===== src/rtl/hazard_pkg.sv =====
// ---------------------------------------------------------------------------
// hazard_pkg
// Shared types and constants for the scoreboarded hazard unit.
//   fwd_sel_t   : ALU operand forwarding select encoding
//   mc_state_t  : occupancy state of the multi-cycle (MUL/DIV) unit
//   HU_*        : default widths used by hazard_unit_sb and hazard_scoreboard
// ---------------------------------------------------------------------------
package hazard_pkg;

    localparam int HU_REG_ADDR_W = 5;
    localparam int HU_NUM_REGS   = 2 ** HU_REG_ADDR_W;
    localparam int HU_CNT_W      = 16;

    // Forwarding select encoding. The bit pattern is fixed by the datapath
    // mux, so it is a plain two-bit type with named values.
    typedef logic [1:0] fwd_sel_t;

    localparam fwd_sel_t FWD_RF  = 2'b00;
    localparam fwd_sel_t FWD_WB  = 2'b01;
    localparam fwd_sel_t FWD_MEM = 2'b10;
    localparam fwd_sel_t FWD_MC  = 2'b11;

    typedef enum logic {
        IDLE = 1'b0,
        BUSY = 1'b1
    } mc_state_t;

endpackage


===== src/rtl/hazard_scoreboard.sv =====
// ---------------------------------------------------------------------------
// hazard_scoreboard
// One busy bit per architectural register, marking destinations whose value
// is still being produced by the multi-cycle unit.
// Ports:
//   clk, rst           clock, asynchronous active-high reset (clears all bits)
//   set_en, set_key    mark a register busy (multi-cycle issue)
//   clr_en, clr_key    mark a register free (multi-cycle completion)
//   rd1_key, rd2_key   decode source keys to look up
//   rd1_busy, rd2_busy lookup results; a key being cleared this cycle and
//                      key 0 both read as not busy
// ---------------------------------------------------------------------------
module hazard_scoreboard
    import hazard_pkg::*;
#(
    parameter int REG_ADDR_W = HU_REG_ADDR_W,
    parameter int NUM_REGS   = 2 ** REG_ADDR_W
) (
    input  logic                  clk,
    input  logic                  rst,
    input  logic                  set_en,
    input  logic [REG_ADDR_W-1:0] set_key,
    input  logic                  clr_en,
    input  logic [REG_ADDR_W-1:0] clr_key,
    input  logic [REG_ADDR_W-1:0] rd1_key,
    input  logic [REG_ADDR_W-1:0] rd2_key,
    output logic                  rd1_busy,
    output logic                  rd2_busy
);

    logic [NUM_REGS-1:0] busy;
    logic [NUM_REGS-1:0] busy_nxt;

    // Next-state of the busy vector. The clear is applied first so that a
    // set of the same key on the same edge wins: a back-to-back op writing
    // the register its predecessor just finished must keep it busy. Entry 0
    // is forced clear because x0 is never written.
    always_comb begin
        busy_nxt = busy;
        if (clr_en) begin
            busy_nxt[clr_key] = 1'b0;
        end
        if (set_en && (set_key != '0)) begin
            busy_nxt[set_key] = 1'b1;
        end
        busy_nxt[0] = 1'b0;
    end

    // Busy vector register, cleared asynchronously so a reset in the middle
    // of a multi-cycle operation forgets every outstanding destination.
    always_ff @(posedge clk or posedge rst) begin
        if (rst) begin
            busy <= '0;
        end else begin
            busy <= busy_nxt;
        end
    end

    // A result completing this cycle is forwarded straight to the consumer,
    // so its key is treated as already free for the lookup.
    assign rd1_busy = (rd1_key != '0) && busy[rd1_key] && !(clr_en && (clr_key == rd1_key));
    assign rd2_busy = (rd2_key != '0) && busy[rd2_key] && !(clr_en && (clr_key == rd2_key));

endmodule


===== src/rtl/hazard_unit_sb.sv =====
// ---------------------------------------------------------------------------
// hazard_unit_sb
// Hazard unit for a 5-stage pipeline with an attached variable-latency
// multi-cycle unit (MUL/DIV). Produces ALU forwarding selects, load-use,
// scoreboard RAW and structural stalls, branch flushes, the multi-cycle
// occupancy state and a saturating stall-cycle counter.
//
// Optional build macro HU_MC_FLUSH_EN: when defined, a multi-cycle issue
// presented the cycle after a taken branch is treated as wrong-path and
// dropped (no busy bit, no FSM transition). When undefined, every issue is
// honoured and the pipeline must squash wrong-path issues itself.
//
// Ports:
//   clk, rst                       clock, asynchronous active-high reset
//   d_in_r1_key/r2_key             decode-stage source registers
//   d_in_mc_op_en                  decode instruction uses the multi-cycle unit
//   e_in_r1_key/r2_key/rd_key      execute-stage sources and destination
//   e_in_rd_is_load_en             execute instruction is a load
//   e_in_branch_en                 taken branch/jump resolved in execute
//   e_in_mc_issue_en               execute instruction enters the mc unit
//   m_in_rd_key/m_in_rd_we         memory-stage write port
//   wb_in_rd_key/wb_in_rd_we       writeback-stage write port
//   mc_in_done_en/mc_in_rd_key     multi-cycle result valid and destination
//   hu_out_alu_src1_sel/src2_sel   forwarding selects (see fwd_sel_t)
//   hu_out_stall_f_en/stall_d_en   hold PC and IF/ID
//   hu_out_flush_d_en/flush_e_en   bubble IF/ID and ID/EX
//   hu_out_mc_busy                 multi-cycle unit occupied
//   hu_out_stall_cnt               saturating count of stall cycles
// All outputs read 0 while rst is asserted.
// ---------------------------------------------------------------------------
module hazard_unit_sb
    import hazard_pkg::*;
#(
    parameter int REG_ADDR_W = HU_REG_ADDR_W,
    parameter int NUM_REGS   = 2 ** REG_ADDR_W,
    parameter int CNT_W      = HU_CNT_W
) (
    input  logic                  clk,
    input  logic                  rst,
    input  logic [REG_ADDR_W-1:0] d_in_r1_key,
    input  logic [REG_ADDR_W-1:0] d_in_r2_key,
    input  logic                  d_in_mc_op_en,
    input  logic [REG_ADDR_W-1:0] e_in_r1_key,
    input  logic [REG_ADDR_W-1:0] e_in_r2_key,
    input  logic [REG_ADDR_W-1:0] e_in_rd_key,
    input  logic                  e_in_rd_is_load_en,
    input  logic                  e_in_branch_en,
    input  logic                  e_in_mc_issue_en,
    input  logic [REG_ADDR_W-1:0] m_in_rd_key,
    input  logic                  m_in_rd_we,
    input  logic [REG_ADDR_W-1:0] wb_in_rd_key,
    input  logic                  wb_in_rd_we,
    input  logic                  mc_in_done_en,
    input  logic [REG_ADDR_W-1:0] mc_in_rd_key,
    output logic [1:0]            hu_out_alu_src1_sel,
    output logic [1:0]            hu_out_alu_src2_sel,
    output logic                  hu_out_stall_f_en,
    output logic                  hu_out_stall_d_en,
    output logic                  hu_out_flush_d_en,
    output logic                  hu_out_flush_e_en,
    output logic                  hu_out_mc_busy,
    output logic [CNT_W-1:0]      hu_out_stall_cnt
);

    mc_state_t        mc_state;
    logic             wrong_path;
    logic             issue_live;
    logic             done_eff;
    logic             issue_ok;
    logic             sb_r1_busy;
    logic             sb_r2_busy;
    logic             load_stall;
    logic             sb_stall;
    logic             mc_stall;
    logic             stall;
    fwd_sel_t         src1_sel;
    fwd_sel_t         src2_sel;
    logic [CNT_W-1:0] stall_cnt;

    // Forwarding priority: the youngest producer (memory stage) wins, then a
    // completing multi-cycle result, then writeback. x0 never forwards.
    function automatic fwd_sel_t fwd_select(
        input logic [REG_ADDR_W-1:0] src,
        input logic [REG_ADDR_W-1:0] m_key,
        input logic                  m_we,
        input logic                  mc_done,
        input logic [REG_ADDR_W-1:0] mc_key,
        input logic [REG_ADDR_W-1:0] wb_key,
        input logic                  wb_we
    );
        fwd_sel_t sel;
        sel = FWD_RF;
        if (src != '0) begin
            if (m_we && (m_key == src)) begin
                sel = FWD_MEM;
            end else if (mc_done && (mc_key == src)) begin
                sel = FWD_MC;
            end else if (wb_we && (wb_key == src)) begin
                sel = FWD_WB;
            end
        end
        return sel;
    endfunction

`ifdef HU_MC_FLUSH_EN
    logic branch_q;

    // Remember last cycle's taken branch so the instruction that follows it
    // into execute (the wrong-path one) cannot claim the multi-cycle unit.
    always_ff @(posedge clk or posedge rst) begin
        if (rst) begin
            branch_q <= 1'b0;
        end else begin
            branch_q <= e_in_branch_en;
        end
    end

    assign wrong_path = branch_q;
`else
    assign wrong_path = 1'b0;
`endif

    // An issue is accepted when the unit is free or is handing back its
    // result on this same edge. Issue into a busy unit and done from an idle
    // unit are protocol errors and are ignored here.
    assign issue_live = e_in_mc_issue_en && !wrong_path;
    assign done_eff   = mc_in_done_en && (mc_state == BUSY);
    assign issue_ok   = issue_live && ((mc_state == IDLE) || done_eff);

    hazard_scoreboard #(
        .REG_ADDR_W (REG_ADDR_W),
        .NUM_REGS   (NUM_REGS)
    ) u_scoreboard (
        .clk      (clk),
        .rst      (rst),
        .set_en   (issue_ok),
        .set_key  (e_in_rd_key),
        .clr_en   (done_eff),
        .clr_key  (mc_in_rd_key),
        .rd1_key  (d_in_r1_key),
        .rd2_key  (d_in_r2_key),
        .rd1_busy (sb_r1_busy),
        .rd2_busy (sb_r2_busy)
    );

    // Operand forwarding selects for the two execute-stage sources.
    always_comb begin
        src1_sel = fwd_select(e_in_r1_key, m_in_rd_key, m_in_rd_we, mc_in_done_en,
                              mc_in_rd_key, wb_in_rd_key, wb_in_rd_we);
        src2_sel = fwd_select(e_in_r2_key, m_in_rd_key, m_in_rd_we, mc_in_done_en,
                              mc_in_rd_key, wb_in_rd_key, wb_in_rd_we);
    end

    // Stall sources: a load result is not ready for the next instruction,
    // a source is still owed by the multi-cycle unit, or a second multi-cycle
    // op arrives while the unit is occupied and not finishing this cycle.
    always_comb begin
        load_stall = e_in_rd_is_load_en && (e_in_rd_key != '0) &&
                     ((e_in_rd_key == d_in_r1_key) || (e_in_rd_key == d_in_r2_key));
        sb_stall   = sb_r1_busy || sb_r2_busy;
        mc_stall   = d_in_mc_op_en && (mc_state == BUSY) && !mc_in_done_en;
        stall      = load_stall || sb_stall || mc_stall;
    end

    // Multi-cycle unit occupancy. Done together with a new issue keeps the
    // unit BUSY so back-to-back operations do not bounce through IDLE.
    always_ff @(posedge clk or posedge rst) begin
        if (rst) begin
            mc_state <= IDLE;
        end else begin
            case (mc_state)
                IDLE: begin
                    if (issue_ok) begin
                        mc_state <= BUSY;
                    end
                end
                BUSY: begin
                    if (done_eff && !issue_ok) begin
                        mc_state <= IDLE;
                    end
                end
                default: mc_state <= IDLE;
            endcase
        end
    end

    // Performance counter of stalled cycles; it sticks at all-ones rather
    // than wrapping so a long run never reports a misleadingly small value.
    always_ff @(posedge clk or posedge rst) begin
        if (rst) begin
            stall_cnt <= '0;
        end else if (stall && !(&stall_cnt)) begin
            stall_cnt <= stall_cnt + CNT_W'(1);
        end
    end

    // The pipeline registers give flush priority over stall, so a taken
    // branch may raise both flush_d and stall_d in the same cycle.
    assign hu_out_alu_src1_sel = rst ? FWD_RF : src1_sel;
    assign hu_out_alu_src2_sel = rst ? FWD_RF : src2_sel;
    assign hu_out_stall_f_en   = stall && !rst;
    assign hu_out_stall_d_en   = stall && !rst;
    assign hu_out_flush_d_en   = e_in_branch_en && !rst;
    assign hu_out_flush_e_en   = (stall || e_in_branch_en) && !rst;
    assign hu_out_mc_busy      = (mc_state == BUSY);
    assign hu_out_stall_cnt    = stall_cnt;

    // Protocol checks on the multi-cycle handshake and issue/branch overlap.
    a_issue_while_busy : assert property (@(posedge clk) disable iff (rst)
        !(issue_live && (mc_state == BUSY) && !mc_in_done_en));
    a_done_while_idle : assert property (@(posedge clk) disable iff (rst)
        !(mc_in_done_en && (mc_state == IDLE)));
    a_issue_with_branch : assert property (@(posedge clk) disable iff (rst)
        !(e_in_mc_issue_en && e_in_branch_en));

endmodule

===== config.mk =====
export PLATFORM = asap7
export DESIGN_NAME = hazard_unit_sb
export DESIGN_NICKNAME = d
export VERILOG_FILES = /design/src/rtl/hazard_pkg.sv /design/src/rtl/hazard_scoreboard.sv /design/src/rtl/hazard_unit_sb.sv
export SDC_FILE = /design/constraint.sdc
export NUM_CORES = 1
export LEC_CHECK = 0
export ABC_AREA = 1
export CORE_ASPECT_RATIO = 1.2
export CORE_MARGIN = 2
export CORE_UTILIZATION = 35
export CORNER = WC
export CTS_CLUSTER_SIZE = 28
export DETAILED_ROUTE_END_ITERATION = 10
export DONT_BUFFER_PORTS = 1
export GPL_TIMING_DRIVEN = 0
export PLACE_DENSITY = 0.55
export SLEW_MARGIN = 20
export SYNTH_ARGS = -nofsm -noshare
export SYNTH_HDL_FRONTEND = slang
export SYNTH_SLANG_ARGS = --single-unit

===== constraint.sdc =====
# times in ps, capacitances in fF
create_clock -name clk -period 655 [get_ports clk]
set_input_delay 65.5 -clock clk [delete_from_list [all_inputs] [get_ports clk]]
set_output_delay 65.5 -clock clk [all_outputs]
set_load 5 [all_outputs]

===== asap7_excerpts/config.mk =====
# Some lines of asap7/config.mk
# The design's config.mk overrides what is set with ?=.
export DONT_USE_CELLS          = *x1p*_ASAP7* *xp*_ASAP7*
export DONT_USE_CELLS          += SDF* ICG*
export PLACE_DENSITY ?= 0.60
export MIN_ROUTING_LAYER       ?= M2
export MIN_CLK_ROUTING_LAYER   ?= M4
export MAX_ROUTING_LAYER       ?= M7

===== asap7_excerpts/tech.lef =====
# Some lines of asap7/lef/asap7_tech_1x_201209.lef
LAYER M2
  TYPE ROUTING ;
  DIRECTION HORIZONTAL ;
  WIDTH 0.018 ;
  PITCH 0.045 0.036 ;
END M2
LAYER M3
  TYPE ROUTING ;
  DIRECTION VERTICAL ;
  PITCH 0.036 ;
  WIDTH 0.018 ;
END M3
LAYER M4
  TYPE ROUTING ;
  DIRECTION HORIZONTAL ;
  PITCH 0.048 ;
  WIDTH 0.024 ;
END M4
LAYER M5
  TYPE ROUTING ;
  DIRECTION VERTICAL ;
  PITCH 0.048 ;
  WIDTH 0.024 ;
END M5
LAYER M6
  TYPE ROUTING ;
  DIRECTION HORIZONTAL ;
  PITCH 0.064 ;
  WIDTH 0.032 ;
END M6
LAYER M7
  TYPE ROUTING ;
  DIRECTION VERTICAL ;
  PITCH 0.064 ;
  WIDTH 0.032 ;
  TYPE ROUTING ;
  DIRECTION VERTICAL ;
END M7
# Some lines of asap7/lef/asap7sc7p5t_28_R_1x_220121a.lef
SITE asap7sc7p5t
  CLASS CORE ;
  SIZE 0.054 BY 0.270 ;
END asap7sc7p5t

===== asap7_excerpts/setRC.tcl =====
# Some lines of asap7/setRC.tcl
# kohm/um and fF/um, for estimates until the routed wires are extracted.
set_layer_rc -layer M2 -resistance 4.62311E-02 -capacitance 1.84542E-01
set_layer_rc -layer M3 -resistance 3.63251E-02 -capacitance 1.53955E-01
set_layer_rc -layer M4 -resistance 2.03083E-02 -capacitance 1.89434E-01
set_layer_rc -layer M5 -resistance 1.93005E-02 -capacitance 1.71593E-01
set_layer_rc -layer M6 -resistance 1.18619E-02 -capacitance 1.76146E-01
set_layer_rc -layer M7 -resistance 1.25311E-02 -capacitance 1.47030E-01
set_wire_rc -signal -resistance 3.23151E-02 -capacitance 1.73323E-01
set_wire_rc -clock -resistance 5.13971E-02 -capacitance 1.44549E-01

===== asap7_excerpts/cells.lib =====
/* An excerpt, not the whole library; the values are those that the flow read. Cells: for some kinds
   of gate, the type with the most total area after synthesis of the first run. Some cells of the
   worst setup path after synthesis of the first run are included. Delay tables are given for some
   arcs of that path. Of an arc's conditions, only those that set its delay on the path are kept.
   Units and nominal conditions, the same in each file, are given once. Everything else is left out.
   */
/* asap7/lib/NLDM/asap7sc7p5t_AO_RVT_SS_nldm_211120.lib.gz */
library (asap7sc7p5t_AO_RVT_SS_nldm_211120) {
  delay_model : table_lookup;
  capacitive_load_unit (1,ff);
  leakage_power_unit : "1pW";
  time_unit : "1ps";
  voltage_unit : "1V";
  nom_temperature : 100;
  nom_voltage : 0.63;
  operating_conditions (PVT_0P63V_100C) {
    process : 1;
    temperature : 100;
    voltage : 0.63;
  }
  lu_table_template (delay_template_7x7_x1) {
    variable_1 : input_net_transition;
    variable_2 : total_output_net_capacitance;
  }
  cell (AO21x1_ASAP7_75t_R) {
    area : 0.08748;
    pin (Y) {
      direction : output;
      function : "(A1 * A2) + (B)";
      timing () {
        related_pin : "B";
        timing_sense : positive_unate;
        timing_type : combinational;
        when : "(!A1 * A2)";
        cell_rise (delay_template_7x7_x1) {
          index_1 ("5, 10, 20, 40, 80, 160, 320");
          index_2 ("0.72, 1.44, 2.88, 5.76, 11.52, 23.04, 46.08");
          values ( \
            "19.6543, 24.6058, 34.0038, 52.509, 89.3497, 162.938, 310.063", \
            "21.4816, 26.4092, 35.837, 54.3619, 91.2158, 164.803, 311.894", \
            "25.0036, 29.9268, 39.3891, 57.9067, 94.7838, 168.369, 315.478", \
            "30.6768, 35.6699, 45.143, 63.7159, 100.612, 174.238, 321.329", \
            "38.6171, 43.681, 53.1996, 71.8767, 108.809, 182.415, 329.525", \
            "49.503, 54.7643, 64.3441, 82.9674, 120.145, 193.583, 340.705", \
            "64.017, 69.8778, 79.7196, 98.3889, 135.352, 209.259, 356.42" \
          );
        }
      }
    }
    pin (A1) {
      direction : input;
      capacitance : 0.514506;
    }
    pin (A2) {
      direction : input;
      capacitance : 0.528252;
    }
    pin (B) {
      direction : input;
      capacitance : 0.529141;
    }
  }
}
/* asap7/lib/NLDM/asap7sc7p5t_INVBUF_RVT_SS_nldm_220122.lib.gz */
library (asap7sc7p5t_INVBUF_RVT_SS_nldm_211120) {
  lu_table_template (delay_template_7x7_x1) {
    variable_1 : input_net_transition;
    variable_2 : total_output_net_capacitance;
  }
  cell (INVx1_ASAP7_75t_R) {
    area : 0.04374;
    pin (Y) {
      direction : output;
      function : "!A";
      timing () {
        related_pin : "A";
        timing_sense : negative_unate;
        timing_type : combinational;
        cell_rise (delay_template_7x7_x1) {
          index_1 ("5, 10, 20, 40, 80, 160, 320");
          index_2 ("0.72, 1.44, 2.88, 5.76, 11.52, 23.04, 46.08");
          values ( \
            "9.93603, 14.6233, 23.8787, 42.3144, 79.1168, 152.711, 299.817", \
            "11.7055, 16.4251, 25.6911, 44.1006, 80.8881, 154.471, 301.598", \
            "15.21, 20.0288, 29.3156, 47.7034, 84.4857, 158.116, 305.027", \
            "20.1677, 26.8262, 36.9058, 55.3468, 92.0173, 165.379, 312.396", \
            "26.7299, 36.0015, 49.924, 70.5385, 107.323, 180.453, 327.172", \
            "35.0102, 47.861, 67.3146, 96.2208, 137.845, 211.234, 357.597", \
            "45.5214, 63.2034, 89.6068, 130.32, 188.379, 272.288, 419.513" \
          );
        }
      }
    }
    pin (A) {
      direction : input;
      capacitance : 0.578766;
    }
  }
}
/* asap7/lib/NLDM/asap7sc7p5t_OA_RVT_SS_nldm_211120.lib.gz */
library (asap7sc7p5t_OA_RVT_SS_nldm_211120) {
  cell (OAI21x1_ASAP7_75t_R) {
    area : 0.11664;
    leakage_power () {
      value : 1909.21;
    }
    pin (Y) {
      direction : output;
      function : "(!A1 * !A2) + (!B)";
    }
    pin (A1) {
      direction : input;
      capacitance : 1.02824;
    }
    pin (A2) {
      direction : input;
      capacitance : 0.874367;
    }
    pin (B) {
      direction : input;
      capacitance : 1.16756;
    }
  }
}
/* asap7/lib/NLDM/asap7sc7p5t_SEQ_RVT_SS_nldm_220123.lib */
library (asap7sc7p5t_SEQ_RVT_SS_nldm_220123) {
  cell (DFFASRHQNx1_ASAP7_75t_R) {
    area : 0.37908;
    leakage_power () {
      value : 4004.39;
    }
    pin (QN) {
      direction : output;
      function : "IQN";
    }
    pin (CLK) {
      direction : input;
      capacitance : 0.433982;
    }
    pin (D) {
      direction : input;
      capacitance : 0.527811;
    }
    pin (RESETN) {
      direction : input;
      capacitance : 0.704025;
    }
    pin (SETN) {
      direction : input;
      capacitance : 1.02641;
    }
    ff (IQN,IQNN) {
      clear : "!SETN";
      clocked_on : "CLK";
      next_state : "!D";
      preset : "!RESETN";
    }
  }
}
/* asap7/lib/NLDM/asap7sc7p5t_SIMPLE_RVT_SS_nldm_211120.lib.gz */
library (asap7sc7p5t_SIMPLE_RVT_SS_nldm_211120) {
  lu_table_template (delay_template_7x7_x1) {
    variable_1 : input_net_transition;
    variable_2 : total_output_net_capacitance;
  }
  cell (AND2x2_ASAP7_75t_R) {
    area : 0.08748;
    pin (Y) {
      direction : output;
      function : "(A * B)";
      timing () {
        related_pin : "B";
        timing_sense : positive_unate;
        timing_type : combinational;
        cell_rise (delay_template_7x7_x1) {
          index_1 ("5, 10, 20, 40, 80, 160, 320");
          index_2 ("1.44, 2.88, 5.76, 11.52, 23.04, 46.08, 92.16");
          values ( \
            "27.9971, 33.6814, 43.6938, 62.556, 99.6417, 173.513, 321.044", \
            "29.6422, 35.3243, 45.3045, 64.2141, 101.282, 175.126, 322.664", \
            "32.8624, 38.5289, 48.544, 67.4141, 104.511, 178.392, 325.949", \
            "39.1545, 44.7979, 54.791, 73.6516, 110.788, 184.788, 332.309", \
            "48.3686, 54.1786, 64.3634, 83.3068, 120.4, 194.307, 341.884", \
            "61.0362, 67.081, 77.093, 96.362, 133.583, 207.427, 354.98", \
            "77.367, 84.0879, 94.6544, 113.627, 150.68, 225.064, 372.528" \
          );
        }
      }
    }
    pin (A) {
      direction : input;
      capacitance : 0.447496;
    }
    pin (B) {
      direction : input;
      capacitance : 0.490388;
    }
  }
  cell (NAND2x1_ASAP7_75t_R) {
    area : 0.08748;
    leakage_power () {
      value : 1019.9;
    }
    pin (Y) {
      direction : output;
      function : "(!A) + (!B)";
    }
    pin (A) {
      direction : input;
      capacitance : 0.924899;
    }
    pin (B) {
      direction : input;
      capacitance : 0.924444;
    }
  }
}

After elaboration in Yosys (flattened, before gate mapping)

Cells that the tools add are included.

Bits in registers: 48
Input bits: 49
Output and inout bits: 25

$add $sub $neg: 1
$lt $le $gt $ge: 6
Eq/ne operators: 10
Mux-type cells: 23
Bitwise gates (word level): 4
Reductions and logical operators: 44

Operators with widths:

| cell                                                               | count |
|---|---|
| two-way mux 32 bit                                                 | 2 |
| equality test 5 bit                                                | 10 |
| AND 32 bit                                                         | 1 |
| inverter 32 bit                                                    | 1 |
| bitwise OR 32 bit                                                  | 1 |
| logical AND 1 bit                                                  | 26 |
| nonzero test 5 bit                                                 | 5 |
| less-than comparator 5 x 6 -> 1 bit (second input constant)        | 4 |
| adder 16 x 1 -> 16 bit (second input constant)                     | 1 |
| two-way mux 2 bit                                                  | 8 |
| AND reduction 16 bit                                               | 1 |
| binary-select mux 1 bit (select 5 bit)                             | 2 |
| demux 1 bit (select 5 bit)                                         | 2 |
| greater-or-equal comparator 5 x 1 -> 1 bit (second input constant) | 2 |
| two-way mux 1 bit                                                  | 8 |
| logical NOT 1 bit                                                  | 6 |
| logical OR 1 bit                                                   | 6 |
| one-hot mux 1 bit (2 select lines)                                 | 1 |
| inverter 1 bit                                                     | 1 |

Logic depth before layout (Yosys ltp)

Gate-level depths: netlist of the first run.

Depth in word-level cells: 9
Mapped depth: 15
Depth with buffers taken out: 12

Hierarchy

A second synthesis of the first run with hierarchy kept.

Cell total of the unflattened synthesis: 550
Area total of the unflattened synthesis: 71.165 µm²

Modules (own cells, without submodules):

| module            | times used | cells each | area an instance (µm²) | seq. area each (µm²) |
|---|---|---|---|---|
| hazard_scoreboard | 1          | 315        | 38.914                 | 11.751 |
| hazard_unit_sb    | 1          | 235        | 32.251                 | 6.444 |

Least setup slack after synthesis of the first run

Ideal clock, no wire load.

Path kind: input port to output port
From: in rst
To: out hu_out_flush_e_en
Arrival: 470.4 ps
Path slack: 119.1 ps
Stages: 3
Cell sequence: INVx1 AND2x2 AO21x1

Longest elaborated chain between the ends: 2

RTL lines:

| item                        | RTL line              | RTL |
|---|---|---|
| start, declared             | hazard_unit_sb.sv:39  | `input logic rst,` |
| logical NOT 1 bit (no line) | -                     |  |
| logical AND 1 bit           | hazard_unit_sb.sv:204 | `assign hu_out_flush_e_en = (stall \|\| e_in_branch_en) && !rst;` |
| end, declared               | hazard_unit_sb.sv:60  | `output logic hu_out_flush_e_en,` |

Every way passes these cells.

Worst setup path in the final report of the first run

From: reg u_scoreboard.busy[17]
To: out hu_out_stall_f_en

Longest elaborated chain between the ends: 8
Elaborated cells between the ends (all ways): 12
Those cells by class: 4 x mux; 8 x reduce/logical

RTL lines:

| item                                                             | RTL line                                         | RTL |
|---|---|---|
| start, declared                                                  | hazard_scoreboard.sv:31                          | `logic [NUM_REGS-1:0] busy;` |
| start signal, assigned                                           | hazard_scoreboard.sv:55                          | `busy <= busy_nxt;` |
| binary-select mux 1 bit (select 5 bit), on equally long branches | hazard_scoreboard.sv:61, hazard_scoreboard.sv:62 |  |
| two-way mux 1 bit, on equally long branches                      | hazard_scoreboard.sv:61, hazard_scoreboard.sv:62 |  |
| logical AND 1 bit, on equally long branches (2 in series)        | hazard_scoreboard.sv:61, hazard_scoreboard.sv:62 |  |
| logical OR 1 bit (*)                                             | hazard_unit_sb.sv:160                            | `sb_stall = sb_r1_busy \|\| sb_r2_busy;` |
| logical OR 1 bit (*) (2 in series)                               | hazard_unit_sb.sv:162                            | `stall = load_stall \|\| sb_stall \|\| mc_stall;` |
| logical AND 1 bit (*)                                            | -                                                |  |
| end, declared                                                    | hazard_unit_sb.sv:57                             | `output logic hu_out_stall_f_en,` |

Every way passes the cells marked *; elsewhere a longest branch is shown, timed or not. The select of a mux whose other input is x is not followed.

Cells and area after synthesis of the first run, for the excerpt's cell types

Instances and area:

| cell                          | count | area (µm²) |
|---|---|---|
| DFFASRHQNx1                   | 48    | 18.196 |
| OAI21x1                       | 54    | 6.299 |
| NAND2x1                       | 60    | 5.249 |
| AO21x1                        | 57    | 4.986 |
| INVx1                         | 87    | 3.805 |
| AND2x2                        | 13    | 1.137 |
| types not in the excerpt (27) | 261   | 31.916 |
| total                         | 580   | 71.588 |

Worst setup path after synthesis of the first run, arc by arc

Ideal clock, no wire load.

Path kind: input port to output port
Arrival at the input port: 65.5 ps

Arcs:

| cell   | pins   | transitions  | input slew (ps) | output load (fF) | cell delay (ps) |
|---|---|---|---|---|---|
| INVx1  | A -> Y | fall -> rise | 0.0             | 35.26            | 229.0 |
| AND2x2 | B -> Y | rise -> rise | 500.8           | 5.53             | 113.6 |
| AO21x1 | B -> Y | rise -> rise | 57.5            | 5.00             | 62.4 |

Arrival: 470.4 ps
Required time: 589.5 ps
Path slack: 119.1 ps

==> results of run 1 <==
[routing by layer]
metal / track usage / wire [um] / share of wire
M3: 0.136 / 889 / 0.51
M5: 0.0172 / 54 / 0.031
M2: 0.121 / 581 / 0.33
M7: 0 / 0 / 0
M4: 0.0352 / 216 / 0.12
M6: 0 / 0 / 0
[cell families (layout without fill, tap and decap cells)]
group                  after synthesis  after routing
other                                1             48
XOR/XNOR                            38             38
AND/OR/NAND/NOR                    183            183
buffers and inverters              125            140
flip-flops                          48             48
AO/OA/AOI/OAI                      185            185
[synth_stat cells]
library cell,count
AND3x1,23
NAND2x1,60
AO32x1,3
INVx2,11
INVx8,1
NOR2x2,3
AO22x1,13
INVx4,1
BUFx12f,7
OAI22x1,6
AO21x1,57
BUFx4f,1
INVx1,87
NAND2x2,31
AOI21x1,44
OR2x2,3
TIEHIx1,1
XOR2x2,27
BUFx2,9
NOR3x1,1
OA21x2,7
OAI21x1,54
XNOR2x2,11
BUFx6f,2
OR3x1,9
AND2x2,13
BUFx3,6
NOR2x1,28
DFFASRHQNx1,48
NAND3x1,4
OR5x1,6
NAND3x2,2
AO221x1,1
[per-stage QoR]
step / cells / setup slack (ps) / hold WS, ps / cell area (um^2) / util
finish: 756 / 39.8 / 5.50 / 78.7 / 0.394
global route: 756 / 9.99 / 1.52 / 78.7 / 0.394
CTS: 756 / 33.6 / 4.21 / 78.7 / 0.394
detailed placement: 743 / 91.2 / 57.6 / 77.5 / 0.389
global placement: 741 / 18.5 / 72.6 / 77.0 / 0.386
floorplan: 627 / 119 / 72.1 / 73.6 / -
[worst register-to-register path, stage delays in order, from the launching register on]
cell and delay [ps]:
DFFASRHQNx1 122, NOR2x2 47, NAND3x2 38, NOR2x2 37
NAND3x2 33, NOR2x2 32, NAND3x1 34, NOR2x1 35
AOI21x1 65, BUFx12f 55, NAND2x2 24, NAND2x2 16
[path summary, 6_finish.rpt]
kind | cells past startpoint | endpoint | from | slack, ps
max in group asynchronous | 3 | u_scoreboard.busy[13]$_DFF_PP0_ | rst | 600
min reg2reg | 2 | u_scoreboard.busy[5]$_DFF_PP0_ | u_scoreboard.busy[5]$_DFF_PP0_ | 103
min in group asynchronous | 3 | u_scoreboard.busy[1]$_DFF_PP0_ | rst | 7
max reg2reg | 11 | hu_out_stall_cnt[7]$_DFFE_PP0P_ | hu_out_stall_cnt[0]$_DFFE_PP0P_ | 95
max | 12 | hu_out_stall_f_en | u_scoreboard.busy[17]$_DFF_PP0_ | 40
min | 2 | u_scoreboard.busy[4]$_DFF_PP0_ | e_in_rd_key[3] | 6
[state kept, by name (all words and copies together) (netlist names)]
| name | flops |
|---|---|
| hu_out_mc_busy | 1 |
| u_scoreboard.busy | 31 |
| hu_out_stall_cnt | 16 |
[repair_timing]
item | CTS | global route
hold endpoints to repair | 12 | 0
hold buffers | 5 | 0
endpoints found under the setup margin | 0 | 0
[cell usage in the layout (no fill, tap or decap), types with 2 or more instances in the layout]
master,Yosys,routed
DFFASRHQNx1,48,48
INVx2,11,11
AND2x2,13,13
INVx4,1,2
AND3x1,23,23
XNOR2x2,11,11
TIEHIx1,1,48
NOR2x1,28,28
AO32x1,3,3
BUFx6f,2,2
BUFx12f,7,9
NAND3x2,2,2
INVx1,87,86
INVx3,0,2
NAND3x1,4,4
BUFx3,6,6
BUFx4,0,5
NAND2x2,31,31
OR3x1,9,9
AOI21x1,44,44
OAI22x1,6,6
OA21x2,7,7
NAND2x1,60,60
OAI21x1,54,54
XOR2x2,27,27
BUFx2,9,14
AO21x1,57,57
OR2x2,3,3
NOR2x2,3,3
AO22x1,13,13
OR5x1,6,6
[power by group]
| group | internal (mW) | switching [mW] |
|---|---|---|
| clock | 0.0130 | 0.0248 |
| sequential | 0.0775 | 0.0141 |
| combinational | 0.0544 | 0.0743 |
| total | 0.145 | 0.113 |
[layout make-up]
class / instances / share of cell area
buffer: 25 / 0.0436
multi-input combinational: 406 / 0.575
sequential: 48 / 0.231
tap: 114 / 0.0423
clock inverter: 3 / 0.00352
tie: 48 / 0.0267
clock buffer: 5 / 0.00649
inverter: 100 / 0.0599
timing repair buffer: 7 / 0.0113
==> impl_metrics.toml, run 1 <==
[timing]
maxSlewHeadroom = 0.508
finalSetupTns_ps = 0
worstMarginPinSlew_ps = 157
fmax_mhz = 1630
fin_crit_ps = 615
slew_violations = 0
fin_skew_ps = 6.92
setup_viol = 0
period_share = 0.939
grt_setup_unrepaired = "no"
hold_violations = 0

[floorplanning]
row_count = 57
start_util = 0.359
io_pins = 74
die_w_um = 17.1
coreArea_um2 = 199
dieArea_um2 = 335
die-height_um = 19.7

[clock_network]
clkSinkCount = 48
cts_setup_buffers = 0
insertion_delay_ps = 89
cts-buffers-inserted = 5
clk_path_buf_depth = 2
post_cts_resized = 0
cts_root_buf = "BUFx4"
clk_pin_slew_worst_paths_ps = 46
cts_max_level = 2
cts_tree = "done"

[routing]
drtIter0Drc = 85
vias_per_cell = 6.65
via_count = 5025
drc_errors = 0
ant_nets = 0
dr.pass1.iters = 4
wl_per_cell_um = 2.30
drt-total-wl_mm = 1.74

[hold_path]
min_path_type = "in2reg"

[synthesis]
ys_seq_area_frac = 0.254
ys_top_cells_by_area = "DFFASRHQNx1 25%, OAI21x1 8.8%, NAND2x1 7.3%"
avgSynthCellArea_um2 = 0.123
ys_ff_latch = 48
syn_inst = 580
synth_cell_types = 33
yosys_warnings = 1
synth_top_area_frac = 0.254
synth_compound_area_frac = 0.282
synth_fa_ha_area_frac = 0
synth_area_leader_cell = "DFFASRHQNx1"
synth_comb_area_leader = "compound AO/OA/AOI/OAI gates"
synthSimpleGateAreaFrac = 0.265
syn_area_um2 = 71.6
synth_xor_area_frac = 0.0851

[place]
place_congestion = 0.567
portBuffers = 0
dpl.hpwl_mm = 1.47

[grt]
grtUsageTotal = 0.0637
first_global_vias = 4925
grt_max_degree = 22
grt_overflow = 0
grt_first_pass_wirelength_mm = 2.69

[setup_path]
critical_path.top_delay_family = "simple AND/OR/NAND/NOR gates"
worstPathArrival_ps = 550
worstSetupEndpointType = "output pin"
crit_top_cell = "INVx1"
cp_cell_sequence = "AND2x2 -> INVx1 -> AOI21x1 -> INVx1 -> OAI21x1 -> OAI21x1 -> INVx1 -> AOI21x1 -> NAND2x1 -> NAND2x1 -> AND2x2 -> BUFx2"
critPathRequiredTime_ps = 590
crit_buf_inv = 4
crit_type = "reg2out"
cp_slowest_stage_delay_ps = 112
critPathSlowestCell = "DFFASRHQNx1"
crit_path_max_fanout = 3
start_kind = "flip-flop"

[cells_and_area]
fill_cells = 1004
diodes = 0
syn2layout_area_growth_pct = 9.90
layout-drive-gt1-share = 0.235
regArea_um2 = 18.2
multi_input_area_um2 = 45.2
layout.nets = 690

[status]
outcome = "completed"

[power_and_ir_drop]
irDropWorstVdd_uv = 936
p_per_area_nw_per_um2 = 3290
power_mw = 0.259
leakage_nw = 722

[job]
maxCapViolCount = 0
Power figures use the tool's default switching activity.
==> run 2: changes to the inputs <==
--- a/config.mk
+++ b/config.mk
@@ -5,7 +5,6 @@
 export SDC_FILE = /design/constraint.sdc
 export NUM_CORES = 1
 export LEC_CHECK = 0
-export ABC_AREA = 1
 export CORE_ASPECT_RATIO = 1.2
 export CORE_MARGIN = 2
 export CORE_UTILIZATION = 35
@@ -14,6 +13,7 @@
 export DETAILED_ROUTE_END_ITERATION = 10
 export DONT_BUFFER_PORTS = 1
 export GPL_TIMING_DRIVEN = 0
+export MAX_ROUTING_LAYER = M5
 export PLACE_DENSITY = 0.55
 export SLEW_MARGIN = 20
 export SYNTH_ARGS = -nofsm -noshare
==> run 2 against run 1 <==
Fmax shrank 4.9%. Flip-flop and latch count is the same. Die area shrank 15%. Power fell by 7.3%. Highest routed layer unchanged.
==> impl_metrics.toml, run 2 <==
[clock_network]
cts-buffers-inserted = 5
insertion_delay_ps = 85
cts_tree = "done"
clkSinkCount = 48
cts_max_level = 2
clk_pin_slew_worst_paths_ps = 40
clk_path_buf_depth = 2
cts_root_buf = "BUFx4"

[timing]
fin_skew_ps = 7.57
grt_setup_unrepaired = "yes"
period_share = 0.988
hold_violations = 0
fin_crit_ps = 647
slew_violations = 0
setup_ws_ps = 8.11
worstMarginPinSlew_ps = 176
finalSetupTns_ps = 0
fmax_mhz = 1550
setup_viol = 0
maxSlewHeadroom = 0.451

[grt]
first_global_vias = 4359
grt_first_pass_wirelength_mm = 2.43
grt_overflow = 0
grtUsageTotal = 0.0886
grt_max_degree = 22

[floorplanning]
die-height_um = 18.1
io_pins = 74
dieArea_um2 = 286
start_util = 0.361
coreArea_um2 = 161
die_w_um = 15.8
row_count = 51

[setup_path]
worstPathArrival_ps = 705
crit_path_max_fanout = 7
crit_buf_inv = 1
cp_cell_sequence = "OR5x1 -> OR2x2 -> OR4x2 -> OR3x1 -> OR3x1 -> OR4x2 -> NAND2x2 -> OA211x2 -> BUFx6f"
critical_path.top_delay_family = "simple AND/OR/NAND/NOR gates"
worstSetupEndpointType = "flip-flop"
start_kind = "flip-flop"
critPathRequiredTime_ps = 713
crit_type = "reg2reg"
critPathSlowestCell = "DFFASRHQNx1"
cp_slowest_stage_delay_ps = 104

[status]
outcome = "completed"

[routing]
drt-total-wl_mm = 1.64
wl_m4_um = 216
wl_per_cell_um = 2.57
vias_per_cell = 7.21
drtIter0Drc = 88
ant_nets = 0
via_count = 4597
dr_wl_m3_um = 853
drc_errors = 0
wirelength_m2_um = 534
dr.pass1.iters = 5

[synthesis]
synth_area_leader_cell = "DFFASRHQNx1"
avgSynthCellArea_um2 = 0.126
yosys_warnings = 1
ys_async_sr_fraction = 1.00
ys_ff_latch = 48
syn_area_um2 = 58.3
synthFlopType = "DFFASRHQNx1"
synthTopCellsByCount = "72 x INVx1, 48 x DFFASRHQNx1, 42 x XNOR2x2"
syn_inst = 463
ys_top_cells_by_area = "DFFASRHQNx1 31%, XNOR2x2 12%, OA211x2 8.2%"
yosysMostFrequentCell = "INVx1"
ys_seq_area_frac = 0.312
synth_cell_types = 32
synth_top_area_frac = 0.312

[power_and_ir_drop]
p_per_area_nw_per_um2 = 3620
irDropWorstVdd_uv = 1050
leakage_nw = 628

[cells_and_area]
regMostFlops = "u_scoreboard.busy"
final_cell_mix = "70 x INVx1, 48 x DFFASRHQNx1, 48 x TIEHIx1"
layout-drive-gt1-share = 0.349
layout.nets = 586
final_common_cell = "INVx1"
syn2layout_area_growth_pct = 13.6
largest_register_ffs = 31
diodes = 0

[place]
dpl.hpwl_mm = 1.27
portBuffers = 0
post-place-ws_ps = -56.4
place_congestion = 0.632

[hold_path]
min_path_type = "in2async"

[job]
maxCapViolCount = 0
## run 2: worst min-delay path: stages
cell and delay (ps):
INVx3 10, BUFx2 27, BUFx2 44
## run 2: area by class of cell
cell class / count / area (um^2)
multi-input combinational: 311 / 34.4
tie: 48 / 2.10
buffer: 30 / 2.76
clock buffer: 5 / 0.510
inverter: 72 / 3.19
clock inverter: 1 / 0.0729
fill: 894 / 95.1
tap: 102 / 2.97
sequential: 48 / 18.2
timing repair buffer: 21 / 1.98
## run 2: per-layer routing
metal,GRT usage,vias up,part of all wire
M3,0.152,285,0.52
M1,-,1687,-
M6,-,0,0
M2,0.127,2592,0.33
M7,-,-,0
M4,0.0371,33,0.13
M5,0.0121,0,0.020
## run 2: final timing paths
path	from	endpoint	slack [ps]	cells after the start
setup / recovery	hu_out_stall_cnt[3]$_DFFE_PP0P_	hu_out_stall_cnt[10]$_DFFE_PP0P_	8	9
hold / removal	rst	hu_out_stall_cnt[1]$_DFFE_PP0P_	17	3
setup reg to reg	hu_out_stall_cnt[3]$_DFFE_PP0P_	hu_out_stall_cnt[10]$_DFFE_PP0P_	8	9
hold reg to reg	hu_out_stall_cnt[15]$_DFFE_PP0P_	hu_out_stall_cnt[15]$_DFFE_PP0P_	94	1
max in group asynchronous	rst	u_scoreboard.busy[6]$_DFF_PP0_	600	3
min in group clk	mc_in_done_en	hu_out_mc_busy$_DFF_PP0_	25	3
## run 2: through the flow
step | instances | area, um^2 | power [mW] | hold slack [ps] | utilization
floorplan | 510 | 60.4 | 0.192 | 80.4 | -
global placement | 612 | 63.3 | 0.202 | 81.8 | 0.393
detailed placement | 614 | 63.9 | 0.204 | 59.5 | 0.396
CTS | 632 | 65.8 | 0.241 | 16.4 | 0.408
global route | 638 | 66.2 | 0.249 | 15.4 | 0.410
finish | 638 | 66.2 | 0.240 | 16.8 | 0.410
## run 2: cells by family after synthesis
group                     after synthesis  share of synthesized area
DFF                                    48                      0.312
xor gates and xnor gates               46                      0.127
other                                   1                   0.000750
AOI/OAI and AO/OA                     138                      0.260
buffers and inverters                 103                     0.0980
and+or+nand+nor                       127                      0.202
## run 2: repair_timing
item                                   CTS  global route
setup endpoints to repair               17            13
cloned                                   0             0
setup buffers                            7             7
endpoints found under the hold margin    9             0
gates resized for setup                 11             1
pin swaps                               11             4
hold buffers                             5             0
## run 2: report_power, final
group | internal, mW | switching [mW]
sequential | 0.0838 | 0.0136
clock | 0.0114 | 0.0208
combinational | 0.0548 | 0.0548
total | 0.150 | 0.0892
==> run 3: changes to the inputs <==
--- a/config.mk
+++ b/config.mk
@@ -5,6 +5,7 @@
 export SDC_FILE = /design/constraint.sdc
 export NUM_CORES = 1
 export LEC_CHECK = 0
+export ABC_AREA = 1
 export CORE_ASPECT_RATIO = 1.2
 export CORE_MARGIN = 2
 export CORE_UTILIZATION = 35
==> run 3 against run 2 <==
First-iteration DRC count rose by 9.1%. Core utilization down 1.6 points. Largest cell class unchanged. Wire length up 7.0%. Final cell count grew 18%. Non-clock buffer count is 19 lower.
==> impl_metrics.toml, run 3 (synthesized netlist as in run 1, its figures left out) <==
[clock_network]
cts_setup_buffers = 0
insertion_delay_ps = 88
cts_max_level = 2
cts-buffers-inserted = 5
clkSinkCount = 48
clk_path_buf_depth = 2
clk_pin_slew_worst_paths_ps = 45
cts_tree = "done"
cts_root_buf = "BUFx4"

[setup_path]
worstPathArrival_ps = 552
worstSetupEndpointType = "output pin"
start_kind = "flip-flop"
critPathRequiredTime_ps = 590
crit_type = "reg2out"
crit_path_max_fanout = 3

[timing]
hold_violations = 0
setup_viol = 0
worstMarginPinSlew_ps = 155
period_share = 0.943
setup_ws_ps = 37.5
grt_setup_unrepaired = "no"
maxSlewHeadroom = 0.516
finalSetupTns_ps = 0
fin_crit_ps = 617
fmax_mhz = 1620
fin_skew_ps = 6.82
slew_violations = 0

[cells_and_area]
regMostFlops = "u_scoreboard.busy"
layout.nets = 690
fin_area_um2 = 78.7
fill_cells = 1004
diodes = 0
largest_register_ffs = 31
final_cell_mix = "86 x INVx1, 60 x NAND2x1, 57 x AO21x1"
layout-drive-gt1-share = 0.235
final_common_cell = "INVx1"
syn2layout_area_growth_pct = 9.90

[power_and_ir_drop]
irDropWorstVdd_uv = 933
power_mw = 0.259
share_seq_of_total_power = 0.355
internal_power_mw = 0.145
swShare = 0.438
p_clk_frac = 0.146
p_sw_mw = 0.113
power_frac_comb = 0.500
p_per_area_nw_per_um2 = 3290
leakage_nw = 722

[hold_path]
min_path_type = "in2reg"

[status]
outcome = "completed"

[job]
maxCapViolCount = 0

[routing]
drt-total-wl_mm = 1.75
via_count = 5073
wl_per_cell_um = 2.32
dr.pass1.iters = 4
vias_per_cell = 6.71
dr_wl_m3_um = 888
wirelength_m2_um = 596
ant_nets = 0
drc_errors = 0
drtIter0Drc = 96
wl_m4_um = 212

[floorplanning]
io_pins = 74
die_w_um = 17.1
start_util = 0.359
row_count = 57
dieArea_um2 = 335
coreArea_um2 = 199
die-height_um = 19.7

[place]
place_area_um2 = 77.5
dpl.hpwl_mm = 1.47
place_congestion = 0.633
post-place-ws_ps = 91.0
portBuffers = 0

[grt]
grtUsageTotal = 0.0830
grt_overflow = 0
first_global_vias = 4929
grt_first_pass_wirelength_mm = 2.69
grt_max_degree = 22
[run 3: path summary, 6_finish.rpt]
path | from | cells after the start | slack, ps | end
min in group asynchronous | rst | 3 | 8 | hu_out_mc_busy$_DFF_PP0_
max in group asynchronous | rst | 3 | 599 | u_scoreboard.busy[13]$_DFF_PP0_
hold / removal | e_in_rd_key[3] | 2 | 6 | u_scoreboard.busy[6]$_DFF_PP0_
setup reg to reg | hu_out_stall_cnt[0]$_DFFE_PP0P_ | 11 | 95 | hu_out_stall_cnt[7]$_DFFE_PP0P_
setup / recovery | hu_out_mc_busy$_DFF_PP0_ | 8 | 38 | hu_out_stall_f_en
hold reg to reg | u_scoreboard.busy[5]$_DFF_PP0_ | 2 | 103 | u_scoreboard.busy[5]$_DFF_PP0_
[run 3: layout make-up]
cell class	instances	area (um^2)	area share
Sequential cell	48	18.2	0.231
Tap cell	114	3.32	0.0423
Inverter	100	4.71	0.0599
Tie cell	48	2.10	0.0267
Clock inverter	3	0.277	0.00352
Multi-Input combinational cell	406	45.2	0.575
Timing Repair Buffer	7	0.889	0.0113
Clock buffer	5	0.510	0.00649
Buffer	25	3.43	0.0436
[run 3: routing by layer]
layer,vias to the layer above,track usage,share of wire
M6,0,-,0
M5,0,0.0173,0.031
M4,39,0.0346,0.12
M7,-,-,0
M3,266,0.136,0.51
M2,2814,0.122,0.34
M1,1954,-,-
[run 3: what timing repair did]
action,4_1_cts,5_1_grt
gates resized for setup,0,0
hold endpoints to repair,12,0
endpoints found under the setup margin,0,0
hold buffers,5,0
[run 3: critical path, stage by stage (launching register included)]
cell,delay [ps]
DFFASRHQNx1,113
INVx1,71
AND3x1,66
AOI21x1,29
INVx1,22
AOI21x1,21
NAND2x1,31
AND2x2,55
BUFx2,53
[run 3: per-stage QoR]
step,instances,utilization,hold WS (ps)
6_report,756,0.394,5.61
2_1_floorplan,627,-,72.1
3_3_place_gp,741,0.386,72.6
3_5_place_dp,743,0.389,57.6
4_1_cts,756,0.394,4.20
5_1_grt,756,0.394,1.55
[run 3: power by group through the flow]
| stage | Sequential, mW | Combinational (mW) | Clock [mW] |
|---|---|---|---|
| final | 0.0918 | 0.129 | 0.0377 |
| after global routing | 0.0930 | 0.136 | 0.0406 |
| after CTS | 0.0918 | 0.130 | 0.0387 |
| after detailed placement | 0.0938 | 0.130 | 0 |
| after global placement | 0.0936 | 0.127 | 0 |
| after floorplan | 0.0911 | 0.118 | 0 |
